[src/rtl/hazard_pkg.sv]
// Shared constants, encodings and helpers for the pipeline hazard controller.
package hazard_pkg;

  localparam int unsigned REG_W = 5;
  localparam int unsigned T_W   = 2;

  // Tuse value meaning "operand not read"
  localparam logic [T_W-1:0] TUSE_NONE = 2'd3;

  // Tnew encodings: cycles until the producer's result is available
  localparam logic [T_W-1:0] TNEW_READY = 2'd0;
  localparam logic [T_W-1:0] TNEW_ONE   = 2'd1;
  localparam logic [T_W-1:0] TNEW_TWO   = 2'd2;

  localparam logic [REG_W-1:0] REG_ZERO = 5'd0;

  // Multiply/divide op select carried alongside e_md_start
  localparam logic MD_MULT = 1'b0;
  localparam logic MD_DIV  = 1'b1;

  typedef enum logic {
    IDLE = 1'b0,
    BUSY = 1'b1
  } md_state_e;

  // One source operand stalls when a younger-than-needed producer targets it
  function automatic logic reg_hazard(
    input logic [REG_W-1:0] src,
    input logic [T_W-1:0]   tuse,
    input logic [REG_W-1:0] e_wa,
    input logic [T_W-1:0]   e_tnew,
    input logic [REG_W-1:0] m_wa,
    input logic [T_W-1:0]   m_tnew
  );
    return (src != REG_ZERO) &&
           (((src == e_wa) && (e_tnew > tuse)) ||
            ((src == m_wa) && (m_tnew > tuse)));
  endfunction

endpackage

[src/rtl/hazard_ctrl_if.sv]
// Decode/pipeline-side signal bundle of the hazard controller.
// Optional stall_cycles counter appears when HAZARD_PERF_EN is defined.
interface hazard_ctrl_if;
  import hazard_pkg::*;

  logic [REG_W-1:0] d_rs;
  logic [REG_W-1:0] d_rt;
  logic [T_W-1:0]   d_tuse_rs;
  logic [T_W-1:0]   d_tuse_rt;
  logic             d_is_md;
  logic [REG_W-1:0] e_wa;
  logic [T_W-1:0]   e_tnew;
  logic [REG_W-1:0] m_wa;
  logic [T_W-1:0]   m_tnew;
  logic             e_md_start;
  logic             e_md_div;
  logic             d_branch_taken;
  logic             stall;
  logic             flush_e;
  logic             pccon;
  logic             md_busy;
`ifdef HAZARD_PERF_EN
  logic [31:0]      stall_cycles;
`endif

  // Pipeline / decoder side
  modport master (
    output d_rs, d_rt, d_tuse_rs, d_tuse_rt, d_is_md, e_wa, e_tnew,
           m_wa, m_tnew, e_md_start, e_md_div, d_branch_taken,
    input  stall, flush_e, pccon, md_busy
`ifdef HAZARD_PERF_EN
    , input stall_cycles
`endif
  );

  // Hazard controller side
  modport slave (
    input  d_rs, d_rt, d_tuse_rs, d_tuse_rt, d_is_md, e_wa, e_tnew,
           m_wa, m_tnew, e_md_start, e_md_div, d_branch_taken,
    output stall, flush_e, pccon, md_busy
`ifdef HAZARD_PERF_EN
    , output stall_cycles
`endif
  );

endinterface

[src/rtl/hazard_ctrl_md_busy_timer.sv]
// MDU latency model: busy for exactly N cycles after a mult/div start.
module md_busy_timer
  import hazard_pkg::*;
#(
  parameter int unsigned MULT_CYCLES = 5,
  parameter int unsigned DIV_CYCLES  = 10,
  parameter int unsigned CNT_W       = 4
) (
  input  logic clk,
  input  logic reset,
  input  logic start,
  input  logic is_div,
  output logic busy
);

  md_state_e        state_q, state_d;
  logic [CNT_W-1:0] cnt_q, cnt_d;

  // State and counter registers
  always_ff @(posedge clk or negedge reset) begin
    if (!reset) begin
      state_q <= IDLE;
      cnt_q   <= '0;
    end else begin
      state_q <= state_d;
      cnt_q   <= cnt_d;
    end
  end

  // Next state: load on start from IDLE, count down in BUSY, starts in BUSY ignored
  always_comb begin
    state_d = state_q;
    cnt_d   = cnt_q;
    unique case (state_q)
      IDLE: begin
        if (start) begin
          state_d = BUSY;
          cnt_d   = (is_div == MD_DIV) ? CNT_W'(DIV_CYCLES) : CNT_W'(MULT_CYCLES);
        end
      end
      BUSY: begin
        if (cnt_q == CNT_W'(1)) begin
          state_d = IDLE;
          cnt_d   = '0;
        end else begin
          cnt_d = cnt_q - CNT_W'(1);
        end
      end
      default: begin
        state_d = IDLE;
        cnt_d   = '0;
      end
    endcase
  end

  assign busy = (state_q == BUSY);

endmodule

[src/rtl/hazard_ctrl.sv]
// Stall/flush/redirect controller for the 5-stage pipeline.
// Define HAZARD_PERF_EN to add the 32-bit stall_cycles performance counter.
module hazard_ctrl
  import hazard_pkg::*;
#(
  parameter int unsigned MULT_CYCLES = 5,
  parameter int unsigned DIV_CYCLES  = 10,
  parameter int unsigned CNT_W       = 4
) (
  input  logic         clk,
  input  logic         reset,
  hazard_ctrl_if.slave bus
);

  logic md_busy;
  logic stall_rs;
  logic stall_rt;
  logic stall_md;
  logic stall_any;

  md_busy_timer #(
    .MULT_CYCLES (MULT_CYCLES),
    .DIV_CYCLES  (DIV_CYCLES),
    .CNT_W       (CNT_W)
  ) u_md_busy_timer (
    .clk    (clk),
    .reset  (reset),
    .start  (bus.e_md_start),
    .is_div (bus.e_md_div),
    .busy   (md_busy)
  );

  // Tuse/Tnew comparators for both source operands plus the MDU interlock
  always_comb begin
    stall_rs  = reg_hazard(bus.d_rs, bus.d_tuse_rs, bus.e_wa, bus.e_tnew,
                           bus.m_wa, bus.m_tnew);
    stall_rt  = reg_hazard(bus.d_rt, bus.d_tuse_rt, bus.e_wa, bus.e_tnew,
                           bus.m_wa, bus.m_tnew);
    stall_md  = bus.d_is_md && (bus.e_md_start || md_busy);
    stall_any = reset && (stall_rs || stall_rt || stall_md);
  end

  // Redirect only when the pipeline actually advances
  assign bus.stall   = stall_any;
  assign bus.flush_e = stall_any;
  assign bus.pccon   = reset && bus.d_branch_taken && !stall_any;
  assign bus.md_busy = md_busy;

`ifdef HAZARD_PERF_EN
  logic [31:0] stall_cnt_q;

  // Count clock edges that see a stall; wraps naturally
  always_ff @(posedge clk or negedge reset) begin
    if (!reset) begin
      stall_cnt_q <= '0;
    end else if (stall_any) begin
      stall_cnt_q <= stall_cnt_q + 32'd1;
    end
  end

  assign bus.stall_cycles = stall_cnt_q;
`endif

endmodule
[src/flat_wrapper.sv]
// flat-port wrapper written by rule: the top's interface ports become plain ports
module hazard_ctrl_flat import hazard_pkg::*;
#(
  parameter int unsigned MULT_CYCLES = 5,
  parameter int unsigned DIV_CYCLES  = 10,
  parameter int unsigned CNT_W       = 4
)
  (clk, reset, bus_d_rs, bus_d_rt, bus_d_tuse_rs, bus_d_tuse_rt, bus_d_is_md, bus_e_wa, bus_e_tnew, bus_m_wa, bus_m_tnew, bus_e_md_start, bus_e_md_div, bus_d_branch_taken, bus_stall, bus_flush_e, bus_pccon, bus_md_busy);
  hazard_ctrl_if bus_i ();
  input  logic clk;
  input  logic reset;
  input wire logic [$bits(bus_i.d_rs)-1:0] bus_d_rs;
  input wire logic [$bits(bus_i.d_rt)-1:0] bus_d_rt;
  input wire logic [$bits(bus_i.d_tuse_rs)-1:0] bus_d_tuse_rs;
  input wire logic [$bits(bus_i.d_tuse_rt)-1:0] bus_d_tuse_rt;
  input wire logic [$bits(bus_i.d_is_md)-1:0] bus_d_is_md;
  input wire logic [$bits(bus_i.e_wa)-1:0] bus_e_wa;
  input wire logic [$bits(bus_i.e_tnew)-1:0] bus_e_tnew;
  input wire logic [$bits(bus_i.m_wa)-1:0] bus_m_wa;
  input wire logic [$bits(bus_i.m_tnew)-1:0] bus_m_tnew;
  input wire logic [$bits(bus_i.e_md_start)-1:0] bus_e_md_start;
  input wire logic [$bits(bus_i.e_md_div)-1:0] bus_e_md_div;
  input wire logic [$bits(bus_i.d_branch_taken)-1:0] bus_d_branch_taken;
  output wire logic [$bits(bus_i.stall)-1:0] bus_stall;
  output wire logic [$bits(bus_i.flush_e)-1:0] bus_flush_e;
  output wire logic [$bits(bus_i.pccon)-1:0] bus_pccon;
  output wire logic [$bits(bus_i.md_busy)-1:0] bus_md_busy;
  assign bus_i.d_rs = bus_d_rs;
  assign bus_i.d_rt = bus_d_rt;
  assign bus_i.d_tuse_rs = bus_d_tuse_rs;
  assign bus_i.d_tuse_rt = bus_d_tuse_rt;
  assign bus_i.d_is_md = bus_d_is_md;
  assign bus_i.e_wa = bus_e_wa;
  assign bus_i.e_tnew = bus_e_tnew;
  assign bus_i.m_wa = bus_m_wa;
  assign bus_i.m_tnew = bus_m_tnew;
  assign bus_i.e_md_start = bus_e_md_start;
  assign bus_i.e_md_div = bus_e_md_div;
  assign bus_i.d_branch_taken = bus_d_branch_taken;
  assign bus_stall = bus_i.stall;
  assign bus_flush_e = bus_i.flush_e;
  assign bus_pccon = bus_i.pccon;
  assign bus_md_busy = bus_i.md_busy;
  hazard_ctrl #(.MULT_CYCLES(MULT_CYCLES), .DIV_CYCLES(DIV_CYCLES), .CNT_W(CNT_W)) u_core (.clk(clk), .reset(reset), .bus(bus_i));
endmodule
[config.mk]
export PLATFORM = ihp-sg13g2
export DESIGN_NAME = hazard_ctrl_flat
export DESIGN_NICKNAME = d
export VERILOG_FILES = /design/src/rtl/hazard_pkg.sv /design/src/rtl/hazard_ctrl_if.sv /design/src/rtl/hazard_ctrl_md_busy_timer.sv /design/src/rtl/hazard_ctrl.sv /design/src/flat_wrapper.sv
export SDC_FILE = /design/constraint.sdc
export NUM_CORES = 1
export LEC_CHECK = 0
export BUFFER_PORTS_ARGS = -buffer_cell sg13g2_buf_2
export CORE_AREA = 24 24 87 90
export CTS_BUF_LIST = sg13g2_buf_8
export DETAILED_ROUTE_END_ITERATION = 10
export DIE_AREA = 0 0 111 114
export SLEW_MARGIN = 5
export SYNTH_ARGS = -nofsm -noshare
export SYNTH_HDL_FRONTEND = slang
export SYNTH_SLANG_ARGS = --single-unit
export TNS_END_PERCENT = 5
[constraint.sdc]
create_clock -name clk -period 0.9 [get_ports clk]
set_input_delay 0.135 -clock clk [delete_from_list [all_inputs] [get_ports clk]]
set_output_delay 0.135 -clock clk [all_outputs]
set_load 0.01 [all_outputs]
* Word-level counts from Yosys, hierarchy flattened
Index checks and enable logic that the tools add are counted.
Word-level totals: register bits 5, input port bits 34
Cells by class: magnitude comparators 4, reductions and logical operators 18, eq/ne operators 6, $add $sub $neg 1, bitwise logic cells 1, muxes and demuxes 7
Operators by type and width (count):
- $eq 5x5->1 | 4
- $mux 4 | 3
- $logic_and 1x1->1 | 10
- $reduce_bool 5->1 | 2
- $gt 2x2->1 | 4
- $pmux 4 s2 | 1
- $logic_or 1x1->1 | 5
- $eq 4x1->1 const B | 1
- $sub 4x1->4 const B | 1
- $mux 1 | 2
- $ne 2x2->1 const B | 1
- $pmux 1 s2 | 1
- $logic_not 1->1 | 1
- $not 1->1 | 1

* Logic depth before layout (Yosys ltp)
Gate-level depths: netlist of the first run.
word-level depth 9, depth in mapped cells 6, mapped depth without buffers 5

* Modules after synthesis
A second synthesis of the first run with hierarchy kept.
Unflattened totals: cell total of the unflattened synthesis 87, area total of the unflattened synthesis 1126.7 um2
By module, submodules not included:
- hazard_ctrl | cells an instance 58, times used 1, area each 645.9 um2, seq. area each 0.0 um2
- md_busy_timer | cells an instance 29, times used 1, area each 480.8 um2, seq. area each 244.9 um2

* Least setup slack after synthesis of the first run
OpenSTA, ideal clock, no wires.
path type input -> output, start input port bus_e_wa[4], end output port bus_stall, buffers on the path 1, cell stages on the path 6, setup slack 4 ps, arrival 761 ps, data required time 765 ps, cell sequence xnor2_1 -> nand4_1 -> nor4_2 -> o21ai_1 -> nand3b_1 -> buf_1
On the way: word-level cells in the longest chain between the ends 7
Ends and longest elaborated chain:
- start: declaration | line flat_wrapper.sv:17 | input wire logic [$bits(bus_i.e_wa)-1:0] bus_e_wa;
- $eq 5x5->1 | line hazard_pkg.sv:36 | (((src == e_wa) && (e_tnew > tuse)) ||
- $logic_and 1x1->1 | line hazard_pkg.sv:36
- $logic_or 1x1->1 | line hazard_pkg.sv:36
- $logic_and 1x1->1 | line hazard_pkg.sv:35 | return (src != REG_ZERO) &&
- $logic_or 1x1->1 * (2 in a row) | line hazard_ctrl.sv:40 | stall_any = reset && (stall_rs || stall_rt || stall_md);
- $logic_and 1x1->1 * | line hazard_ctrl.sv:40
- end: declaration | line flat_wrapper.sv:24 | output wire logic [$bits(bus_i.stall)-1:0] bus_stall;
Every way passes the cells marked *; elsewhere a longest branch is shown, timed or not.

* Final worst setup path of the first run
start input port bus_d_tuse_rs[1], end output port bus_pccon
On the way: word-level cells in the longest chain between the ends 9
Ends and longest elaborated chain:
- start: declaration | line flat_wrapper.sv:14 | input wire logic [$bits(bus_i.d_tuse_rs)-1:0] bus_d_tuse_rs;
- $gt 2x2->1, on equally long branches | line hazard_pkg.sv:36, hazard_pkg.sv:37
- $logic_and 1x1->1, on equally long branches | line hazard_pkg.sv:36, hazard_pkg.sv:37
- $logic_or 1x1->1 * | line hazard_pkg.sv:36
- $logic_and 1x1->1 * | line hazard_pkg.sv:35
- $logic_or 1x1->1 * (2 in a row) | line hazard_ctrl.sv:40
- $logic_and 1x1->1 * | line hazard_ctrl.sv:40
- $logic_not 1->1 * | line hazard_ctrl.sv:46 | assign bus.pccon = reset && bus.d_branch_taken && !stall_any;
- $logic_and 1x1->1 * | line hazard_ctrl.sv:46
- end: declaration | line flat_wrapper.sv:26 | output wire logic [$bits(bus_i.pccon)-1:0] bus_pccon;
Marked as above.

==> results.json, run 1 <==
{
  "vias": 865,
  "grt_setup_unrepaired": "true",
  "worstPathArrival_ns": 0.91,
  "syn_inst": 93,
  "leakagePower_nw": 131.6,
  "dr.first_iter.drc_count": 57,
  "grt_pass1_wl_um": 5961,
  "synth_most_common_cell": "o21ai_1",
  "ant_nets": 0,
  "syn_avg_cell_area_um2": 12.68,
  "grt_usage_pct": 4.454,
  "cts_buffers": 3,
  "slew_headroom_pct": 94.30,
  "grt_max_degree": 8,
  "fin_nets": 183,
  "drive_gt1_share_pct": 32.43,
  "fin_tns_setup_ns": -0.4217,
  "syn2layout_area_growth_pct": 55.69,
  "num_rows": 16,
  "synth_seq_cells": 5,
  "worstSetupPathType": "in -> out",
  "finalCritPeriodShare_pct": 116.4,
  "hold_viol": 0,
  "crit_family": "simple AND/OR/NAND/NOR gates",
  "root_buffer": "buf_8",
  "power.density_nw_per_um2": 760.6,
  "setup_ws_ns": -0.1479,
  "wl_per_cell_um": 26.64,
  "max_freq_ghz": 0.9543,
  "overflow": 0,
  "syn_nets": 127,
  "cts_num_sinks": 5,
  "netlist_area_um2": 1179,
  "synth_area_leader_cell": "dfrbpq_1",
  "drc": 0,
  "setup_viol": 3,
  "cp.required_ns": 0.76,
  "violations": "negative setup slack",
  "outcome": "finished, violations left",
  "start_kind": "primary input",
  "clk_pin_slew_ns": 0.02,
  "fp.coreArea_um2": 3803,
  "cts_tree": "built",
  "vdd_drop_max_mv": 1.418,
  "num_antenna_cells": 0,
  "num_io_pins": 38,
  "synth_ff_type": "dfrbpq_1",
  "hold_path.class": "in -> async",
  "nWellTaps": 0,
  "synth_top_cell_area_share_pct": 20.77,
  "yosys_warnings": 1,
  "crit_fanout": 3,
  "final.setup_skew_ns": 0.002251,
  "cpPeakStageDelay_ns": 0.18,
  "layout_min_cycle_time_ns": 1.048,
  "viasPerCell": 5.845,
  "cts_buffer_depth": 2,
  "place.gp.congestion": 0.5686,
  "die_area_um2": 12650,
  "end_kind": "output port",
  "wirelength_um": 3943,
  "start_util_pct": 31.01,
  "die_h_um": 114,
  "fin_cells": 148,
  "antenna_found_initial": 0,
  "seq_area_frac_synth_pct": 20.77,
  "die_x_um": 111,
  "slew_viol_final": 0,
  "path_cells": "buf_16 -> nand2b_1 -> a221oi_1 -> a22oi_1 -> or2_1 -> and4_1 -> buf_2",
  "grt_pass1_vias": 907,
  "dpl.cell_count": 144,
  "maxCapViolCount": 0,
  "synthTopCellsByCount": "13 x o21ai_1, 11 x xor2_1, 8 x nand2_1, 8 x nand2b_1, 8 x xnor2_1",
  "ys_types": 22,
  "portBuffers": 37,
  "ys_top_cells_by_area": "dfrbpq_1 21%, xor2_1 14%, o21ai_1 10%",
  "drt-pass1-iter-count": 4,
  "worst_pin_slew_ns": 0.1430,
  "cp_slowest_cell": "a221oi_1",
  "ctsHtreeMaxLevel": 1,
  "hpwl_um": 3398,
  "crit_buf_inv": 2,
  "drv_fanout": 0,
  "clk_latency_ns": 0.12
}
==> flip-flops by register name, summed over array words and instances (netlist names) <==
| signal | count |
|---|---|
| u_core.u_md_busy_timer.busy | 1 |
| u_core.u_md_busy_timer.cnt_q | 4 |
==> metal layers <==
layer	vias up	GRT usage (%)	wire [µm]
Metal5	-	0	0
Metal4	0	0.2700	112
Metal3	19	6.735	1816
Metal2	409	11.49	2014
Metal1	437	-	-
==> cell families after synthesis <==
logic type / count (synthesis) / synth area share [%]
compound gates: 21 / 17.38
xor+xnor: 19 / 23.39
buf+inv: 7 / 3.539
flops: 5 / 20.77
simple gates: 41 / 34.93
==> power breakdown <==
part / internal [mW] / switching (mW)
Combinational: 0.259 / 0.268
Clock: 0.247 / 0.0796
Sequential: 0.460 / 0.0813
==> stage by stage <==
stage	utilization, %	power [mW]	setup WS [ns]	hold WS, ns	cell area (µm²)
6_report	48.28	1.397	-0.1479	0.2255	1836
4_1_cts	48.23	1.395	-0.1367	0.2201	1834
3_3_place_gp	42.51	0.9877	-0.1327	0.3165	1617
5_1_grt	48.28	1.480	-0.1959	0.2231	1836
2_1_floorplan	-	0.8134	0.003902	0.2320	1179
3_5_place_dp	42.51	1.025	-0.1571	0.3195	1617
==> what timing repair did <==
item                                    4_1_cts  5_1_grt
hold buffers                                  0        0
cloned                                        0        0
resized for setup                            11        1
setup buffers                                 0        0
endpoints found under the setup margin        3        4
pin swaps                                     5        0
==> worst register-to-register path: cells and delay by family (launching register included) <==
| family | cells | stage delay [ns] |
|---|---|---|
| flip-flops | 1 | 0.23 |
| AND/OR/NAND/NOR | 2 | 0.21 |
| XOR/XNOR | 1 | 0.13 |
| AO/OA/AOI/OAI | 1 | 0.05 |
==> path summary, 6_finish.rpt <==
| path | from | depth (start not counted) | slack, ns | to |
|---|---|---|---|---|
| max | bus_d_tuse_rs[1] | 7 | -0.15 | bus_pccon |
| min | reset | 1 | 0.23 | u_core.u_md_busy_timer.cnt_q[0] |
| max reg2reg | u_core.u_md_busy_timer.cnt_q[0] | 4 | 0.14 | u_core.u_md_busy_timer.cnt_q[3] |
| min reg2reg | u_core.u_md_busy_timer.cnt_q[2] | 2 | 0.33 | u_core.u_md_busy_timer.busy |
| max in group asynchronous | reset | 2 | 0.52 | u_core.u_md_busy_timer.cnt_q[1] |
| min in group clk | bus_e_md_start | 3 | 0.29 | u_core.u_md_busy_timer.busy |
==> cell usage in the layout (no fill, tap or decap), types with 3 or more instances in the layout <==
| master | synthesis | final |
|---|---|---|
| xor2_1 | 11 | 11 |
| nand2_1 | 8 | 8 |
| nor2b_1 | 4 | 3 |
| buf_8 | 0 | 8 |
| buf_1 | 2 | 15 |
| xnor2_1 | 8 | 8 |
| inv_1 | 5 | 6 |
| o21ai_1 | 13 | 13 |
| or2_1 | 3 | 3 |
| a21oi_1 | 4 | 4 |
| nand2b_1 | 8 | 8 |
| buf_2 | 0 | 32 |
| nor4_2 | 3 | 5 |
| dfrbpq_1 | 5 | 5 |
==> final cells by class <==
| class | count | area (µm²) |
|---|---|---|
| clock inverters | 1 | 5.443 |
| repair buffers | 53 | 562.5 |
| inverters | 5 | 27.22 |
| fillers | 255 | 1967 |
| multi-input cells | 81 | 925.3 |
| flip-flops and latches | 5 | 244.9 |
| clock buffers | 3 | 70.76 |
Note: power is estimated with default switching activity, not from simulation.
==> inputs of run 2 (changes only) <==
--- a/config.mk
+++ b/config.mk
@@ -10,6 +10,7 @@
 export CTS_BUF_LIST = sg13g2_buf_8
 export DETAILED_ROUTE_END_ITERATION = 10
 export DIE_AREA = 0 0 111 114
+export RECOVER_POWER = 100
 export SLEW_MARGIN = 5
 export SYNTH_ARGS = -nofsm -noshare
 export SYNTH_HDL_FRONTEND = slang
==> run 2 against run 1 <==
  * The run still ends with negative setup slack unresolved
  * Register-to-register slack about the same
  * Clock skew about the same
  * Die area unchanged
  * Final area about the same
  * Highest routed layer unchanged
  * Clock-buffer cell count unchanged
  * Worst setup slack better by 0.00068 ns
  * Core utilization about the same
  * Cell count unchanged
  * Sequential cell count unchanged
  * Largest cell class unchanged
  * Largest power group unchanged
  * Critical path type unchanged
  * First-iteration DRC count down 12%
==> results.json, run 2 (synthesis results as in run 1) <==
{
  "max_freq_ghz": 0.9549,
  "grt_pass1_wl_um": 5961,
  "clk_pin_slew_ns": 0.02,
  "nFillCells": 256,
  "cts_buffer_depth": 2,
  "hold_path.class": "in -> async",
  "end_kind": "output port",
  "layout_common_cells": "31 x buf_2, 16 x buf_1, 13 x o21ai_1",
  "grt_setup_unrepaired": "true",
  "final_common_cell": "buf_2",
  "final_core_utilization_pct": 48.23,
  "path_cells": "buf_16 -> buf_1 -> nor2b_1 -> nor4_2 -> a22oi_1 -> or2_1 -> and4_1 -> buf_2",
  "place.gp.congestion": 0.5686,
  "ant_nets": 0,
  "drc": 0,
  "cts_num_sinks": 5,
  "syn2layout_area_growth_pct": 55.54,
  "worstSetupPathType": "in -> out",
  "worst_pin_slew_ns": 0.1436,
  "leakagePower_nw": 131.5,
  "largest_register_ffs": 4,
  "hpwl_um": 3398,
  "start_util_pct": 31.01,
  "die_h_um": 114,
  "num_rows": 16,
  "start_kind": "primary input",
  "cp.required_ns": 0.76,
  "fin_nets": 183,
  "wl_per_cell_um": 26.72,
  "root_buffer": "buf_8",
  "cts_tree": "built",
  "num_io_pins": 38,
  "grt_pass1_vias": 907,
  "nWellTaps": 0,
  "top_register": "u_core.u_md_busy_timer.cnt_q",
  "finalCritPeriodShare_pct": 116.4,
  "clk_latency_ns": 0.12,
  "die_x_um": 111,
  "crit_fanout": 3,
  "setup_viol": 3,
  "grt_max_degree": 8,
  "layout_min_cycle_time_ns": 1.047,
  "wirelength_um": 3955,
  "grt_usage_pct": 4.454,
  "cts_buffers": 3,
  "worstPathArrival_ns": 0.91,
  "portBuffers": 37,
  "overflow": 0,
  "seqCellArea_um2": 244.9,
  "setup_ws_ns": -0.1472,
  "cp_slowest_cell": "and4_1",
  "final.setup_skew_ns": 0.002498,
  "slew_viol_final": 0,
  "cpPeakStageDelay_ns": 0.15,
  "vias": 876,
  "ctsHtreeMaxLevel": 1,
  "violations": "negative setup slack",
  "multi_input_area_um2": 925.3,
  "hold_viol": 0,
  "dr.first_iter.drc_count": 50,
  "power.density_nw_per_um2": 758.3,
  "antenna_found_initial": 0,
  "drive_gt1_share_pct": 31.76,
  "num_antenna_cells": 0,
  "drv_fanout": 0,
  "slew_headroom_pct": 94.27,
  "die_area_um2": 12650,
  "viasPerCell": 5.919,
  "outcome": "finished, violations left",
  "holdWs_ns": 0.2251,
  "maxCapViolCount": 0,
  "drt-pass1-iter-count": 4,
  "fp.coreArea_um2": 3803,
  "vdd_drop_max_mv": 1.422
}
## run 2: final cells by class
| type | count | share of cell area [%] |
|---|---|---|
| multi-input cells | 81 | 50.45 |
| clock buffers | 3 | 3.858 |
| inverters | 5 | 1.484 |
| flip-flops and latches | 5 | 13.35 |
| repair buffers | 53 | 30.56 |
| clock inverters | 1 | 0.2967 |
## run 2: power by group
group          total [mW]  internal, mW  switching [mW]
Combinational       0.523         0.255           0.267
Clock               0.329         0.247          0.0810
Sequential          0.540         0.460          0.0796
Total                1.39         0.963           0.428
## run 2: through the flow
step	area [µm²]	instances	setup TNS [ns]	setup WS, ns	power (mW)
global route	1834	148	-0.6151	-0.1959	1.474
CTS	1834	148	-0.3875	-0.1367	1.395
detailed placement	1617	144	-0.4477	-0.1571	1.025
global placement	1617	144	-0.3872	-0.1327	0.9877
finish	1834	148	-0.4169	-0.1472	1.391
floorplan	1179	93	0	0.003902	0.8134
## run 2: worst paths after layout
kind / startpoint / end / slack [ns] / depth (start not counted)
worst max-delay path: bus_d_tuse_rs[1] / bus_pccon / -0.15 / 8
worst min-delay path: reset / u_core.u_md_busy_timer.cnt_q[0] / 0.23 / 1
worst max register to register: u_core.u_md_busy_timer.busy / u_core.u_md_busy_timer.cnt_q[3] / 0.14 / 4
worst min register to register: u_core.u_md_busy_timer.cnt_q[2] / u_core.u_md_busy_timer.busy / 0.33 / 2
max in group asynchronous: reset / u_core.u_md_busy_timer.cnt_q[1] / 0.52 / 2
min in group clk: bus_e_md_div / u_core.u_md_busy_timer.cnt_q[0] / 0.29 / 4
## run 2: worst max-delay path, delay by kind of cell
| kind | cells | cell delay [ns] |
|---|---|---|
| simple gates | 4 | 0.44 |
| buf+inv | 3 | 0.21 |
| compound gates | 1 | 0.13 |
## run 2: repair_timing
action,CTS,global route
setup buffers,0,0
resized for setup,11,1
hold buffers,0,0
hold endpoints to repair,0,0
pin swaps,5,0
setup endpoints to repair,3,4
## run 2: layer usage
| metal | routed length [µm] | global-route usage (%) |
|---|---|---|
| Metal4 | 154 | 0.2700 |
| Metal3 | 1811 | 6.735 |
| Metal2 | 1990 | 11.49 |
| Metal5 | 0 | 0 |
